`src/rtl/radix_4_div_pkg.sv`:
```
// Shared radix-4 divider definitions: one-hot quotient digit
// bit positions and the on-the-fly conversion FSM states.
package radix_4_div_pkg;

    localparam int QUOT_ONEHOT_WIDTH = 5;

    localparam int QUOT_NEG_2 = 0;
    localparam int QUOT_NEG_1 = 1;
    localparam int QUOT_ZERO  = 2;
    localparam int QUOT_POS_1 = 3;
    localparam int QUOT_POS_2 = 4;

    typedef enum logic [1:0] {
        OTFC_IDLE = 2'd0,
        OTFC_ITER = 2'd1,
        OTFC_CORR = 2'd2,
        OTFC_DONE = 2'd3
    } otfc_state_t;

endpackage

```
`src/rtl/radix_4_otfc_v1_if.sv`:
```
// Handshake bundle between the divider loop (master) and the
// on-the-fly converter (slave).
interface radix_4_otfc_v1_if #(
    parameter int WIDTH  = 32,
    parameter int ITER_W = $clog2(WIDTH / 2 + 1)
);
    import radix_4_div_pkg::*;

    logic                         flush_i;
    logic                         start_valid_i;
    logic                         start_ready_o;
    logic [ITER_W-1:0]            iter_num_i;
    logic                         digit_valid_i;
    logic                         digit_ready_o;
    logic [QUOT_ONEHOT_WIDTH-1:0] quot_digit_i;
    logic                         rem_valid_i;
    logic                         rem_neg_i;
    logic                         quot_valid_o;
    logic                         quot_ready_i;
    logic [WIDTH-1:0]             quot_o;
    logic                         digit_err_o;

    modport master (
        output flush_i, start_valid_i, iter_num_i,
        output digit_valid_i, quot_digit_i,
        output rem_valid_i, rem_neg_i, quot_ready_i,
        input  start_ready_o, digit_ready_o,
        input  quot_valid_o, quot_o, digit_err_o
    );

    modport slave (
        input  flush_i, start_valid_i, iter_num_i,
        input  digit_valid_i, quot_digit_i,
        input  rem_valid_i, rem_neg_i, quot_ready_i,
        output start_ready_o, digit_ready_o,
        output quot_valid_o, quot_o, digit_err_o
    );

endinterface

```
`src/rtl/radix_4_otfc_step.sv`:
```
// One on-the-fly conversion step: appends a radix-4 digit to the
// Q / QM pair. Non-one-hot digits are flagged and act as zero.
module radix_4_otfc_step
    import radix_4_div_pkg::*;
#(
    parameter int WIDTH = 32
) (
    input  logic [WIDTH-1:0]             i_q,
    input  logic [WIDTH-1:0]             i_qm,
    input  logic [QUOT_ONEHOT_WIDTH-1:0] i_digit,
    output logic [WIDTH-1:0]             o_q,
    output logic [WIDTH-1:0]             o_qm,
    output logic                         o_illegal
);

    logic [WIDTH-3:0] w_q_sh;
    logic [WIDTH-3:0] w_qm_sh;

    assign w_q_sh  = i_q[WIDTH-3:0];
    assign w_qm_sh = i_qm[WIDTH-3:0];

    // select source register and appended 2-bit pattern per digit
    always_comb begin
        o_illegal = ($countones(i_digit) != 1);
        o_q       = {w_q_sh, 2'd0};
        o_qm      = {w_qm_sh, 2'd3};
        if (!o_illegal) begin
            unique case (1'b1)
                i_digit[QUOT_NEG_2]: begin
                    o_q  = {w_qm_sh, 2'd2};
                    o_qm = {w_qm_sh, 2'd1};
                end
                i_digit[QUOT_NEG_1]: begin
                    o_q  = {w_qm_sh, 2'd3};
                    o_qm = {w_qm_sh, 2'd2};
                end
                i_digit[QUOT_ZERO]: begin
                    o_q  = {w_q_sh, 2'd0};
                    o_qm = {w_qm_sh, 2'd3};
                end
                i_digit[QUOT_POS_1]: begin
                    o_q  = {w_q_sh, 2'd1};
                    o_qm = {w_q_sh, 2'd0};
                end
                i_digit[QUOT_POS_2]: begin
                    o_q  = {w_q_sh, 2'd2};
                    o_qm = {w_q_sh, 2'd1};
                end
                default: begin
                    o_q  = {w_q_sh, 2'd0};
                    o_qm = {w_qm_sh, 2'd3};
                end
            endcase
        end
    end

endmodule

```
`src/rtl/radix_4_otfc_v1.sv`:
```
// Radix-4 on-the-fly quotient converter with final remainder-sign
// correction and valid/ready result output.
module radix_4_otfc_v1
    import radix_4_div_pkg::*;
#(
    parameter int WIDTH = 32
) (
    input  logic              clk,
    input  logic              rst,
    radix_4_otfc_v1_if.slave  bus
);

    localparam int ITER_W = $clog2(WIDTH / 2 + 1);

    otfc_state_t       r_state;
    otfc_state_t       w_next;
    logic [WIDTH-1:0]  r_q;
    logic [WIDTH-1:0]  r_qm;
    logic [WIDTH-1:0]  r_quot;
    logic [ITER_W-1:0] r_cnt;
    logic              r_err;

    logic [WIDTH-1:0]  w_q_nxt;
    logic [WIDTH-1:0]  w_qm_nxt;
    logic              w_illegal;
    logic [ITER_W-1:0] w_iter_init;
    logic              w_start_hs;
    logic              w_digit_hs;
    logic              w_rem_hs;
    logic              w_quot_hs;
    logic              w_last;

    radix_4_otfc_step #(
        .WIDTH (WIDTH)
    ) u_step (
        .i_q       (r_q),
        .i_qm      (r_qm),
        .i_digit   (bus.quot_digit_i),
        .o_q       (w_q_nxt),
        .o_qm      (w_qm_nxt),
        .o_illegal (w_illegal)
    );

    assign w_start_hs = bus.start_valid_i & ~bus.flush_i
                      & (r_state == OTFC_IDLE);
    assign w_digit_hs = bus.digit_valid_i & ~bus.flush_i
                      & (r_state == OTFC_ITER);
    assign w_rem_hs   = bus.rem_valid_i & ~bus.flush_i
                      & (r_state == OTFC_CORR);
    assign w_quot_hs  = bus.quot_ready_i & ~bus.flush_i
                      & (r_state == OTFC_DONE);
    assign w_last     = w_digit_hs & (r_cnt == ITER_W'(1));

    // a zero digit count still runs one iteration
    assign w_iter_init = (bus.iter_num_i == '0) ? ITER_W'(1)
                                                : bus.iter_num_i;

    // state register
    always_ff @(posedge clk) begin
        if (rst) r_state <= OTFC_IDLE;
        else     r_state <= w_next;
    end

    // next-state logic; flush overrides every handshake
    always_comb begin
        w_next = r_state;
        if (bus.flush_i) begin
            w_next = OTFC_IDLE;
        end else begin
            unique case (r_state)
                OTFC_IDLE: if (w_start_hs) w_next = OTFC_ITER;
                OTFC_ITER: if (w_last)     w_next = OTFC_CORR;
                OTFC_CORR: if (w_rem_hs)   w_next = OTFC_DONE;
                OTFC_DONE: if (w_quot_hs)  w_next = OTFC_IDLE;
                default:                   w_next = OTFC_IDLE;
            endcase
        end
    end

    // handshake outputs decoded from the current state
    always_comb begin
        bus.start_ready_o = (r_state == OTFC_IDLE);
        bus.digit_ready_o = (r_state == OTFC_ITER);
        bus.quot_valid_o  = (r_state == OTFC_DONE);
        bus.quot_o        = r_quot;
        bus.digit_err_o   = r_err;
    end

    // Q/QM conversion registers, digit counter, result and error flag
    always_ff @(posedge clk) begin
        if (rst) begin
            r_q    <= '0;
            r_qm   <= '0;
            r_cnt  <= '0;
            r_quot <= '0;
            r_err  <= 1'b0;
        end else begin
            if (w_start_hs) begin
                r_q   <= '0;
                r_qm  <= '1;
                r_cnt <= w_iter_init;
                r_err <= 1'b0;
            end
            if (w_digit_hs) begin
                r_q   <= w_q_nxt;
                r_qm  <= w_qm_nxt;
                r_cnt <= r_cnt - ITER_W'(1);
                if (w_illegal) r_err <= 1'b1;
            end
            if (w_rem_hs) begin
                r_quot <= bus.rem_neg_i ? r_qm : r_q;
            end
        end
    end

endmodule

```
`src/flat_wrapper.sv`:
```
// flat-port wrapper written by rule: the top's interface ports become plain ports
module radix_4_otfc_v1_flat import radix_4_div_pkg::*;
#(
    parameter int WIDTH = 32
)
  (clk, rst, bus_flush_i, bus_start_valid_i, bus_iter_num_i, bus_digit_valid_i, bus_quot_digit_i, bus_rem_valid_i, bus_rem_neg_i, bus_quot_ready_i, bus_start_ready_o, bus_digit_ready_o, bus_quot_valid_o, bus_quot_o, bus_digit_err_o);
  radix_4_otfc_v1_if #(.WIDTH(WIDTH)) bus_i ();
  input  logic clk;
  input  logic rst;
  input wire logic [$bits(bus_i.flush_i)-1:0] bus_flush_i;
  input wire logic [$bits(bus_i.start_valid_i)-1:0] bus_start_valid_i;
  input wire logic [$bits(bus_i.iter_num_i)-1:0] bus_iter_num_i;
  input wire logic [$bits(bus_i.digit_valid_i)-1:0] bus_digit_valid_i;
  input wire logic [$bits(bus_i.quot_digit_i)-1:0] bus_quot_digit_i;
  input wire logic [$bits(bus_i.rem_valid_i)-1:0] bus_rem_valid_i;
  input wire logic [$bits(bus_i.rem_neg_i)-1:0] bus_rem_neg_i;
  input wire logic [$bits(bus_i.quot_ready_i)-1:0] bus_quot_ready_i;
  output wire logic [$bits(bus_i.start_ready_o)-1:0] bus_start_ready_o;
  output wire logic [$bits(bus_i.digit_ready_o)-1:0] bus_digit_ready_o;
  output wire logic [$bits(bus_i.quot_valid_o)-1:0] bus_quot_valid_o;
  output wire logic [$bits(bus_i.quot_o)-1:0] bus_quot_o;
  output wire logic [$bits(bus_i.digit_err_o)-1:0] bus_digit_err_o;
  assign bus_i.flush_i = bus_flush_i;
  assign bus_i.start_valid_i = bus_start_valid_i;
  assign bus_i.iter_num_i = bus_iter_num_i;
  assign bus_i.digit_valid_i = bus_digit_valid_i;
  assign bus_i.quot_digit_i = bus_quot_digit_i;
  assign bus_i.rem_valid_i = bus_rem_valid_i;
  assign bus_i.rem_neg_i = bus_rem_neg_i;
  assign bus_i.quot_ready_i = bus_quot_ready_i;
  assign bus_start_ready_o = bus_i.start_ready_o;
  assign bus_digit_ready_o = bus_i.digit_ready_o;
  assign bus_quot_valid_o = bus_i.quot_valid_o;
  assign bus_quot_o = bus_i.quot_o;
  assign bus_digit_err_o = bus_i.digit_err_o;
  radix_4_otfc_v1 #(.WIDTH(WIDTH)) u_core (.clk(clk), .rst(rst), .bus(bus_i));
endmodule
```
`config.mk`:
```
export PLATFORM = ihp-sg13g2
export DESIGN_NAME = radix_4_otfc_v1_flat
export DESIGN_NICKNAME = d
export VERILOG_FILES = /design/src/rtl/radix_4_div_pkg.sv /design/src/rtl/radix_4_otfc_v1_if.sv /design/src/rtl/radix_4_otfc_step.sv /design/src/rtl/radix_4_otfc_v1.sv /design/src/flat_wrapper.sv
export SDC_FILE = /design/constraint.sdc
export NUM_CORES = 1
export LEC_CHECK = 0
export BUFFER_PORTS_ARGS = -buffer_cell sg13g2_buf_2
export CAP_MARGIN = 40
export CORE_MARGIN = 24
export CORE_UTILIZATION = 44
export CTS_BUF_LIST = sg13g2_buf_16
export CTS_CLUSTER_DIAMETER = 200
export DETAILED_ROUTE_END_ITERATION = 8
export GPL_ROUTABILITY_DRIVEN = 0
export PLACE_DENSITY = 0.66
export SYNTH_ARGS = -nofsm -noshare
export SYNTH_HDL_FRONTEND = slang
export SYNTH_SLANG_ARGS = --single-unit
```
`constraint.sdc`:
```
create_clock -name clk -period 1.5 [get_ports clk]
set_clock_uncertainty 0.1 [all_clocks]
set_input_delay 0.375 -clock clk [delete_from_list [all_inputs] [get_ports clk]]
set_output_delay 0.375 -clock clk [all_outputs]
set_load 0.03 [all_outputs]
```
==> results_dict.tcl, run 1 <==
set metrics [dict create \
    fmax_mhz 723.4 \
    route.detailed.drc 0 \
    leakage_uw 0.6851 \
    synth_cells 599 \
    layout_common_cells "dfrbpq_1, tiehi, nor2_1" \
    holdPathStages 2 \
    fin_hold_ws_ns 0.2029 \
    rows 39 \
    synth_top_area_share_pct 49.89 \
    yosys_warnings 1 \
    routed_wl_um 20130 \
    place_hpwl_um 15680 \
    drv_slew 0 \
    crit_fanout 8 \
    dieArea_sq_um 40140 \
    avgSynthCellArea_sq_um 17.05 \
    r2r_start "u_core.r_state[1]$_SDFFE_PP0P_" \
    synth_seq_cells 104 \
    syn_to_final_growth_pct 23.12 \
    cts_tree "done" \
    min_period_ns 1.382 \
    clockRootBuffer "buf_16" \
    synth.largest_area_cell "dfrbpq_1" \
    use_metal2_pct 17.27 \
    io_buffer_count 53 \
    cts_sinks 104 \
    die_h_um 200.3 \
    synth_cell_types 30 \
    ios 54 \
    cts_resized 0 \
    drive_gt1_share_pct 13.04 \
    r2r_setup_slack_ns 0.18 \
    post-route-util_pct 56.05 \
    viasPerCell 5.785 \
    antenna_found_initial 0 \
    initial_utilization_pct 45.52 \
    powerDensity_nw_per_um2 536.0 \
    tapCellCount 0 \
    maxCapViolCount 0 \
    core_area_sq_um 22430 \
    synth_area_sq_um 10210 \
    grt_remaining_overflow 0 \
    use_metal3_pct 11.27 \
    drv_fanout 1 \
    cts_setup_buffers 0 \
    violations "max-fanout violations" \
    drtIter0Drc 159 \
    grt_use_total_pct 7.000 \
    antenna_left 0 \
    crit_type "input port to flip-flop" \
    postCtsHoldBufs 0 \
    clk_path_buf_depth 2 \
    wire_per_inst_um 25.00 \
    cts_buffers 17 \
    post-route-period-util_pct 92.16 \
    use_metal4_pct 0.1112 \
    tightestPinTransition_ns 0.2795 \
    hp-class "flip-flop to flip-flop" \
    endpoint_kind "flip-flop" \
    ys_top_cells_by_area "dfrbpq_1, mux2_1, nor2_1, a221oi_1, a21o_1" \
    grt_pass1_vias 4940 \
    die_w_um 200.3 \
    crit_path_start_kind "input port" \
    hold_start "u_core.bus.digit_err_o$_SDFF_PP0_" \
    ff2ff_path_depth 5 \
    required_ns 1.49 \
    endpoint "u_core.r_qm[7]$_SDFFE_PP0P_" \
    cp-startpoint "bus_quot_digit_i[4]" \
    setup_viol 0 \
    grt_max_degree 17 \
    nets 817 \
    ir_drop_v 0.008984 \
    finalHoldViolCount 0 \
    slew_headroom_pct 88.85 \
    status "complete, but fails checks" \
    cp.arrival_ns 1.37 \
    clk_latency_ns 0.22 \
    yosysSeqAreaShare_pct 49.89 \
    drtPass1Iterations 4 \
    diodes 0 \
    clkTransAtPathRegs_ns 0.03 \
    rsz0062_at_grt "false" \
    dr_total_vias 4657 \
    htree_levels 4 \
    grt_first_pass_wirelength_um 31930 \
    r2r-end "u_core.bus.quot_o[15]$_SDFFE_PP0P_" \
    grt-busiest-layer "Metal2" \
]
registers in the layout, summed over array words and instances (netlist names):
| signal | count |
|---|---|
| u_core.bus.quot_o | 32 |
| u_core.r_q | 32 |
| u_core.r_qm | 32 |
| u_core.r_cnt | 5 |
| u_core.r_state | 2 |
| u_core.bus.digit_err_o | 1 |
critical path, stage by stage:
cell      delay [ns]
buf_2           0.07
xor2_1          0.15
buf_1           0.14
buf_1           0.15
buf_1           0.19
a21oi_1         0.11
a21oi_1         0.11
a221oi_1        0.09
synthesized netlist by cell type:
| cell type | number |
|---|---|
| a21o_1 | 29 |
| a21oi_1 | 36 |
| a221oi_1 | 34 |
| a22oi_1 | 3 |
| and2_1 | 32 |
| and4_1 | 3 |
| buf_1 | 37 |
| buf_2 | 10 |
| buf_4 | 3 |
| buf_8 | 5 |
| dfrbpq_1 | 104 |
| inv_1 | 54 |
| mux2_1 | 64 |
| mux4_1 | 1 |
| nand2_1 | 22 |
| nand2b_1 | 2 |
| nand3_1 | 3 |
| nand4_1 | 1 |
| nor2_1 | 71 |
| nor2_2 | 1 |
| nor2b_1 | 5 |
| nor3_1 | 39 |
| nor3_2 | 1 |
| nor4_1 | 5 |
| o21ai_1 | 23 |
| or2_1 | 4 |
| or3_1 | 2 |
| tiehi | 1 |
| xnor2_1 | 3 |
| xor2_1 | 1 |
logic make-up after synthesis:
family,count (synthesis),synth area share (%)
simple gates,191,15.74
compound gates,125,14.00
buf+inv,109,7.978
flops,104,49.89
mux,65,11.74
xor+xnor,4,0.5686
other cells,1,0.07107
report_power, final:
part	switching, uW	internal [uW]	total, uW
combinational	225	164	389
clock	813	1650	2460
sequential	39.0	3850	3890
worst min path at each step:
| stage | end | slack (ns) |
|---|---|---|
| after global placement | u_core.bus.digit_err_o$_SDFF_PP0_ | 0.20 |
| after detailed placement | u_core.r_qm[30]$_SDFFE_PP0P_ | 0.20 |
| after floorplan | u_core.r_qm[30]$_SDFFE_PP0P_ | 0.18 |
| final | u_core.bus.digit_err_o$_SDFF_PP0_ | 0.20 |
| after CTS | u_core.r_qm[30]$_SDFFE_PP0P_ | 0.21 |
| after global routing | u_core.bus.quot_o[19]$_SDFFE_PP0P_ | 0.23 |
final cells by class:
| type | instances | area, sq um |
|---|---|---|
| fill | 1247 | 9859 |
| sequential | 104 | 5095 |
| multi-input combinational | 385 | 4295 |
| timing repair buffer | 133 | 1319 |
| clock buffer | 17 | 771.1 |
| tie | 104 | 754.8 |
| inverter | 54 | 293.9 |
| clock inverter | 8 | 43.55 |
routing by layer:
metal	routed length [um]	vias to the layer above
Metal1	-	2448
Metal3	9044	86
Metal2	10430	2121
Metal4	653	2
Metal5	0	-
through the flow:
stage | power [uW] | setup TNS [ns] | worst slack, ns | area [sq um] | std cells
after floorplan | 4173 | 0 | 0.02116 | 10960 | 702
after global placement | 4285 | 0 | 0.005791 | 11760 | 780
after detailed placement | 4296 | -0.3573 | -0.07119 | 11760 | 780
after CTS | 6780 | 0 | 0.1677 | 12570 | 805
after global routing | 6927 | 0 | 0.05658 | 12570 | 805
final | 6738 | 0 | 0.1176 | 12570 | 805
(Power assumes the default switching activity.)
==> inputs of run 2 (changes only) <==
--- a/config.mk
+++ b/config.mk
@@ -14,6 +14,7 @@
 export DETAILED_ROUTE_END_ITERATION = 8
 export GPL_ROUTABILITY_DRIVEN = 0
 export PLACE_DENSITY = 0.66
+export RECOVER_POWER = 50
 export SYNTH_ARGS = -nofsm -noshare
 export SYNTH_HDL_FRONTEND = slang
 export SYNTH_SLANG_ARGS = --single-unit
==> run 2 against run 1 <==
  * The run still ends with max-fanout violations unresolved
  * Power about the same
  * Hold slack about the same
  * Global-route usage unchanged
  * Critical path depth unchanged
  * Fmax up 0.41%
  * Sequential power about the same
  * Setup slack better by 0.0056 ns
  * Sequential share of layout area up 0.27 points
  * Combinational power down 1%
  * Non-clock buffer count unchanged
  * Critical endpoint unchanged
  * Largest power group unchanged
==> results_dict.tcl, run 2 (same netlist as run 1, synthesis figures left out) <==
set metrics [dict create \
    fmax_mhz 726.3 \
    place_area_sq_um 11760 \
    finalPower_uw 6736 \
    endpoint_kind "flip-flop" \
    drv_slew 0 \
    cp-startpoint "bus_quot_digit_i[4]" \
    die_h_um 200.3 \
    clk_path_buf_depth 2 \
    cp.arrival_ns 1.37 \
    clockRootBuffer "buf_16" \
    crit_fanout 8 \
    ios 54 \
    initial_utilization_pct 45.52 \
    core_area_sq_um 22430 \
    setup-tns-final_ns 0 \
    rsz0062_at_grt "false" \
    grt_pass1_vias 4940 \
    tapCellCount 0 \
    violations "max-fanout violations" \
    cts_tree "done" \
    dr_total_vias 4637 \
    route.detailed.drc 0 \
    tightestPinTransition_ns 0.2734 \
    final_area_sq_um 12490 \
    seq_area_sq_um 5095 \
    cts_resized 0 \
    cts_sinks 104 \
    status "complete, but fails checks" \
    fin_hold_ws_ns 0.2032 \
    cts_setup_buffers 0 \
    hold_end "u_core.bus.digit_err_o$_SDFF_PP0_" \
    powerDensity_nw_per_um2 539.4 \
    finalHoldViolCount 0 \
    r2r-end "u_core.r_q[6]$_SDFFE_PP0P_" \
    crit_path_start_kind "input port" \
    leakage_uw 0.6853 \
    maxCapViolCount 0 \
    n_fill_cell 1262 \
    routed_wl_um 20050 \
    viasPerCell 5.760 \
    die_w_um 200.3 \
    drv_fanout 1 \
    multi_input_area_sq_um 4291 \
    cts_buffers 17 \
    htree_levels 4 \
    syn_to_final_growth_pct 22.30 \
    drtPass1Iterations 4 \
    ir_drop_v 0.008987 \
    place_hpwl_um 15680 \
    min_period_ns 1.377 \
    ff2ff_path_depth 6 \
    drive_gt1_share_pct 8.447 \
    clkTransAtPathRegs_ns 0.03 \
    holdPathStages 2 \
    clk_latency_ns 0.22 \
    io_buffer_count 53 \
    layout_common_cells "dfrbpq_1, tiehi, buf_1" \
    grt_remaining_overflow 0 \
    grt_first_pass_wirelength_um 31930 \
    setup_viol 0 \
    crit_type "input port to flip-flop" \
    post-route-period-util_pct 91.79 \
    hold_start "u_core.bus.digit_err_o$_SDFF_PP0_" \
    postCtsHoldBufs 0 \
    grt_max_degree 17 \
    diodes 0 \
    drtIter0Drc 203 \
    wire_per_inst_um 24.91 \
    slew_headroom_pct 89.10 \
    hp-class "flip-flop to flip-flop" \
    required_ns 1.49 \
    rows 39 \
    grt_use_total_pct 7.000 \
    r2r_setup_slack_ns 0.13 \
    r2r_start "u_core.r_state[0]$_SDFFE_PP0P_" \
    dieArea_sq_um 40140 \
    antenna_left 0 \
    nets 817 \
    antenna_found_initial 0 \
]
-- run 2: changes by cell type in the layout (fill, tap and decap cells not counted) --
cell,before,now
nor2_2,1,0
buf_8,11,10
nor2_1,71,72
buf_1,47,83
buf_2,68,33
-- run 2: how the worst max path moves through the flow --
stage	end	depth (start not counted)
final	u_core.r_qm[7]$_SDFFE_PP0P_	8
after global routing	u_core.r_qm[13]$_SDFFE_PP0P_	6
after CTS	bus_quot_valid_o	3
after detailed placement	u_core.r_qm[12]$_SDFFE_PP0P_	8
after global placement	u_core.r_qm[8]$_SDFFE_PP0P_	8
after floorplan	u_core.r_qm[30]$_SDFFE_PP0P_	7
-- run 2: cell type report --
class                           count  share of cell area [%]
Sequential cell                   104                   40.80
Multi-Input combinational cell    385                   34.36
Timing Repair Buffer              133                   9.923
Clock buffer                       17                   6.175
Tie cell                          104                   6.044
Inverter                           54                   2.354
Clock inverter                      8                  0.3487
-- run 2: per-stage QoR --
stage | utilization [%] | cells | setup WS, ns
after floorplan | - | 702 | 0.02116
after global placement | 52.41 | 780 | 0.005791
after detailed placement | 52.41 | 780 | -0.07119
after CTS | 56.05 | 805 | 0.1677
after global routing | 55.67 | 805 | 0.03128
final | 55.67 | 805 | 0.1232
-- run 2: metal layers --
layer,wire (um),global-route usage (%),part of all wire [%]
Metal4,516,0.1112,2.6
Metal2,10540,17.27,53
Metal3,8990,11.27,45
Metal5,2,0,0.010
-- run 2: critical path, stage by stage --
cell      delay, ns
buf_2          0.07
xor2_1         0.14
buf_1          0.14
buf_1          0.15
buf_1          0.19
a21oi_1        0.11
a21oi_1        0.11
a221oi_1       0.09
-- run 2: power by group --
part / internal (uW) / switching (uW)
Sequential: 3850 / 38.8
Clock: 1650 / 815
Combinational: 160 / 225
Total: 5660 / 1080
==> inputs of run 3 (changes only) <==
--- a/config.mk
+++ b/config.mk
@@ -17,4 +17,5 @@
 export RECOVER_POWER = 50
 export SYNTH_ARGS = -nofsm -noshare
 export SYNTH_HDL_FRONTEND = slang
+export SYNTH_HIERARCHICAL = 1
 export SYNTH_SLANG_ARGS = --single-unit
==> run 3 against run 2 <==
  * The flow still finishes with violations (max-fanout violations)
  * Power increased by 0.21%
  * Die area up 2.4%
  * First-iteration DRC count grew 2.0%
  * Synthesized area increased by 3.1%
  * Sequential cell count unchanged
  * Utilization down 2.6 points
  * Critical endpoint is now u_core/r_qm[14]$_SDFFE_PP0P_
  * Largest cell class unchanged
==> results_dict.tcl, run 3 <==
set metrics [dict create \
    maxCapViolCount 0 \
    power_frac_clock_pct 36.6 \
    tightestPinTransition_ns 0.2208 \
    wire_per_inst_um 24.07 \
    grt_pass1_vias 4750 \
    dr_total_vias 4509 \
    grt_use_total_pct 6.402 \
    yosysMostFrequentCell "dfrbpq_1" \
    antenna_left 0 \
    dp_slack_ns -0.02228 \
    clk_latency_ns 0.23 \
    finalHoldViolCount 0 \
    holdPathStages 2 \
    worstPathCellList "buf_1, xnor2_1, or4_1, buf_1, mux2_1, o21ai_1, a21oi_1" \
    syn_to_final_growth_pct 17.80 \
    endpoint_kind "flip-flop" \
    synth_area_sq_um 10530 \
    synth_flop_cell "dfrbpq_1" \
    synth_cells 587 \
    htree_levels 4 \
    cts_resized 0 \
    powerDensity_nw_per_um2 544.1 \
    cts_setup_buffers 0 \
    fmax_mhz 735.7 \
    grt_first_pass_wirelength_um 30950 \
    slew_headroom_pct 91.19 \
    p_comb_share_pct 5.7 \
    rsz0062_at_grt "false" \
    io_buffer_count 53 \
    crit_family "buffers and inverters" \
    power.internal_uw 5670 \
    dp_cells 767 \
    avgSynthCellArea_sq_um 17.94 \
    postCtsHoldBufs 0 \
    cts_tree "done" \
    clkTransAtPathRegs_ns 0.03 \
    hold_start "u_core/r_qm[31]$_SDFFE_PP0P_" \
    seqPwrFrac_pct 57.7 \
    slowest_stage "or4_1" \
    route.detailed.drc 0 \
    core_area_sq_um 23370 \
    synth_cell_types 31 \
    ff2ff_path_depth 7 \
    r2r_setup_slack_ns 0.17 \
    ios 54 \
    p_sw_uw 1079 \
    die_w_um 202.7 \
    switching_share_pct 15.98 \
    rows 40 \
    hp-class "flip-flop to flip-flop" \
    grt_remaining_overflow 0 \
    timing.final.ws_setup_ns 0.1407 \
    crit_fanout 7 \
    layout_common_cells "dfrbpq_1, tiehi, nor2_1" \
    r2r_start "u_core/r_state[0]$_SDFFE_PP0P_" \
    cpMostUsedCell "buf_1" \
    cp.arrival_ns 1.35 \
    required_ns 1.49 \
    post-route-period-util_pct 90.62 \
    initial_utilization_pct 45.06 \
    post-route-util_pct 53.08 \
    cts_sinks 104 \
    tapCellCount 0 \
    yosys_warnings 5 \
    die_h_um 202.7 \
    yosys-top-cells-count "dfrbpq_1, nor2_1, mux2_1" \
    leakage_uw 0.7495 \
    crit_type "input port to flip-flop" \
    violations "max-fanout violations" \
    drtPass1Iterations 4 \
    clockRootBuffer "buf_16" \
    diodes 0 \
    setup_viol 0 \
    ys_top_cells_by_area "dfrbpq_1, mux2_1, nor2_1, o21ai_1, a22oi_1" \
    min_period_ns 1.359 \
    routed_wl_um 19070 \
    clk_path_buf_depth 2 \
    dieArea_sq_um 41090 \
    r2r-end "u_core/bus.quot_o[8]$_SDFFE_PP0P_" \
    grt_max_degree 17 \
    layoutNonFillerInstCount 792 \
    cts_buffers 17 \
    place_hpwl_um 14930 \
    nets 804 \
    hold_end "u_core/r_qm[31]$_SDFFE_PP0P_" \
    ir_drop_v 0.006564 \
    yosysSeqAreaShare_pct 48.39 \
    antenna_found_initial 0 \
    viasPerCell 5.693 \
    drive_gt1_share_pct 8.586 \
    max_stage_delay_ns 0.27 \
    drv_fanout 1 \
    synth_seq_cells 104 \
    drtIter0Drc 207 \
    crit_path_start_kind "input port" \
    synth.largest_area_cell "dfrbpq_1" \
    synth_top_area_share_pct 48.39 \
    drv_slew 0 \
    status "complete, but fails checks" \
    cp.buffers_inverters 2 \
]
-- run 3: cell count changes after synthesis, sizes merged, moves of 15 or more --
cell / before / now
a221oi: 34 / 2
mux2: 64 / 94
a22oi: 3 / 34
inv: 54 / 39
and2: 32 / 5
o21ai: 23 / 41
a21o: 29 / 2
nor2: 72 / 104
-- run 3: layer usage --
layer / share of wire, % / global-route usage (%) / routed length [um] / vias up
Metal5: 0 / 0 / 0 / -
Metal4: 1.9 / 0.03182 / 354 / 0
Metal3: 43 / 9.917 / 8198 / 77
Metal2: 55 / 16.36 / 10510 / 2024
Metal1: - / - / - / 2408
-- run 3: logic make-up (layout without fill, tap and decap cells) --
group           count (synthesis)  in the layout  share of synthesized area [%]
xor+xnor                        5              5                         0.6893
simple gates                  174            174                          13.58
buf+inv                        91            193                          10.15
compound gates                118            118                          10.91
flops                         104            104                          48.39
mux                            94             94                          16.21
other cells                     1            104                        0.06893
-- run 3: final cells by class --
class                           instances  area (sq um)
Clock buffer                           17         771.1
Clock inverter                          8         43.55
Fill cell                            1322         10960
Inverter                               39         212.3
Multi-Input combinational cell        391          4356
Sequential cell                       104          5095
Tie cell                              104         754.8
Timing Repair Buffer                  129          1172
-- run 3: tightest hold or removal path, stage by stage, from the launching register on --
cell and delay, ns:
dfrbpq_1 0.18, inv_1 0.04, a21oi_1 0.06
-- run 3: worst max-delay path by stage --
stage                                         from                      endpoint  slack [ns]  depth (start not counted)
CTS                 u_core/r_state[1]$_SDFFE_PP0P_             bus_start_ready_o        0.17                          3
finish                         bus_quot_digit_i[4]  u_core/r_qm[14]$_SDFFE_PP0P_        0.14                          7
floorplan                      bus_quot_digit_i[4]  u_core/r_qm[10]$_SDFFE_PP0P_        0.16                          8
detailed placement             bus_quot_digit_i[4]  u_core/r_qm[20]$_SDFFE_PP0P_       -0.02                          7
global route        u_core/r_state[0]$_SDFFE_PP0P_   u_core/r_q[19]$_SDFFE_PP0P_        0.08                          6
global placement               bus_quot_digit_i[3]  u_core/r_qm[29]$_SDFFE_PP0P_        0.04                          7
-- run 3: through the flow --
stage | setup TNS [ns] | total power [uW] | instance area, sq um | hold slack [ns]
5_1_grt | 0 | 6947 | 12410 | 0.1891
2_1_floorplan | 0 | 4222 | 11280 | 0.1660
3_3_place_gp | 0 | 4296 | 11690 | 0.1765
3_5_place_dp | -0.02228 | 4312 | 11690 | 0.1967
6_report | 0 | 6750 | 12410 | 0.2063
4_1_cts | 0 | 6795 | 12510 | 0.2047
-- run 3: power groups by stage --
stage               logic (uW)  registers (uW)  clock network (uW)
floorplan                  316            3910                   0
global placement           375            3920                   0
detailed placement         387            3930                   0
CTS                        389            3890                2510
global route               429            3900                2620
finish                     388            3890                2470
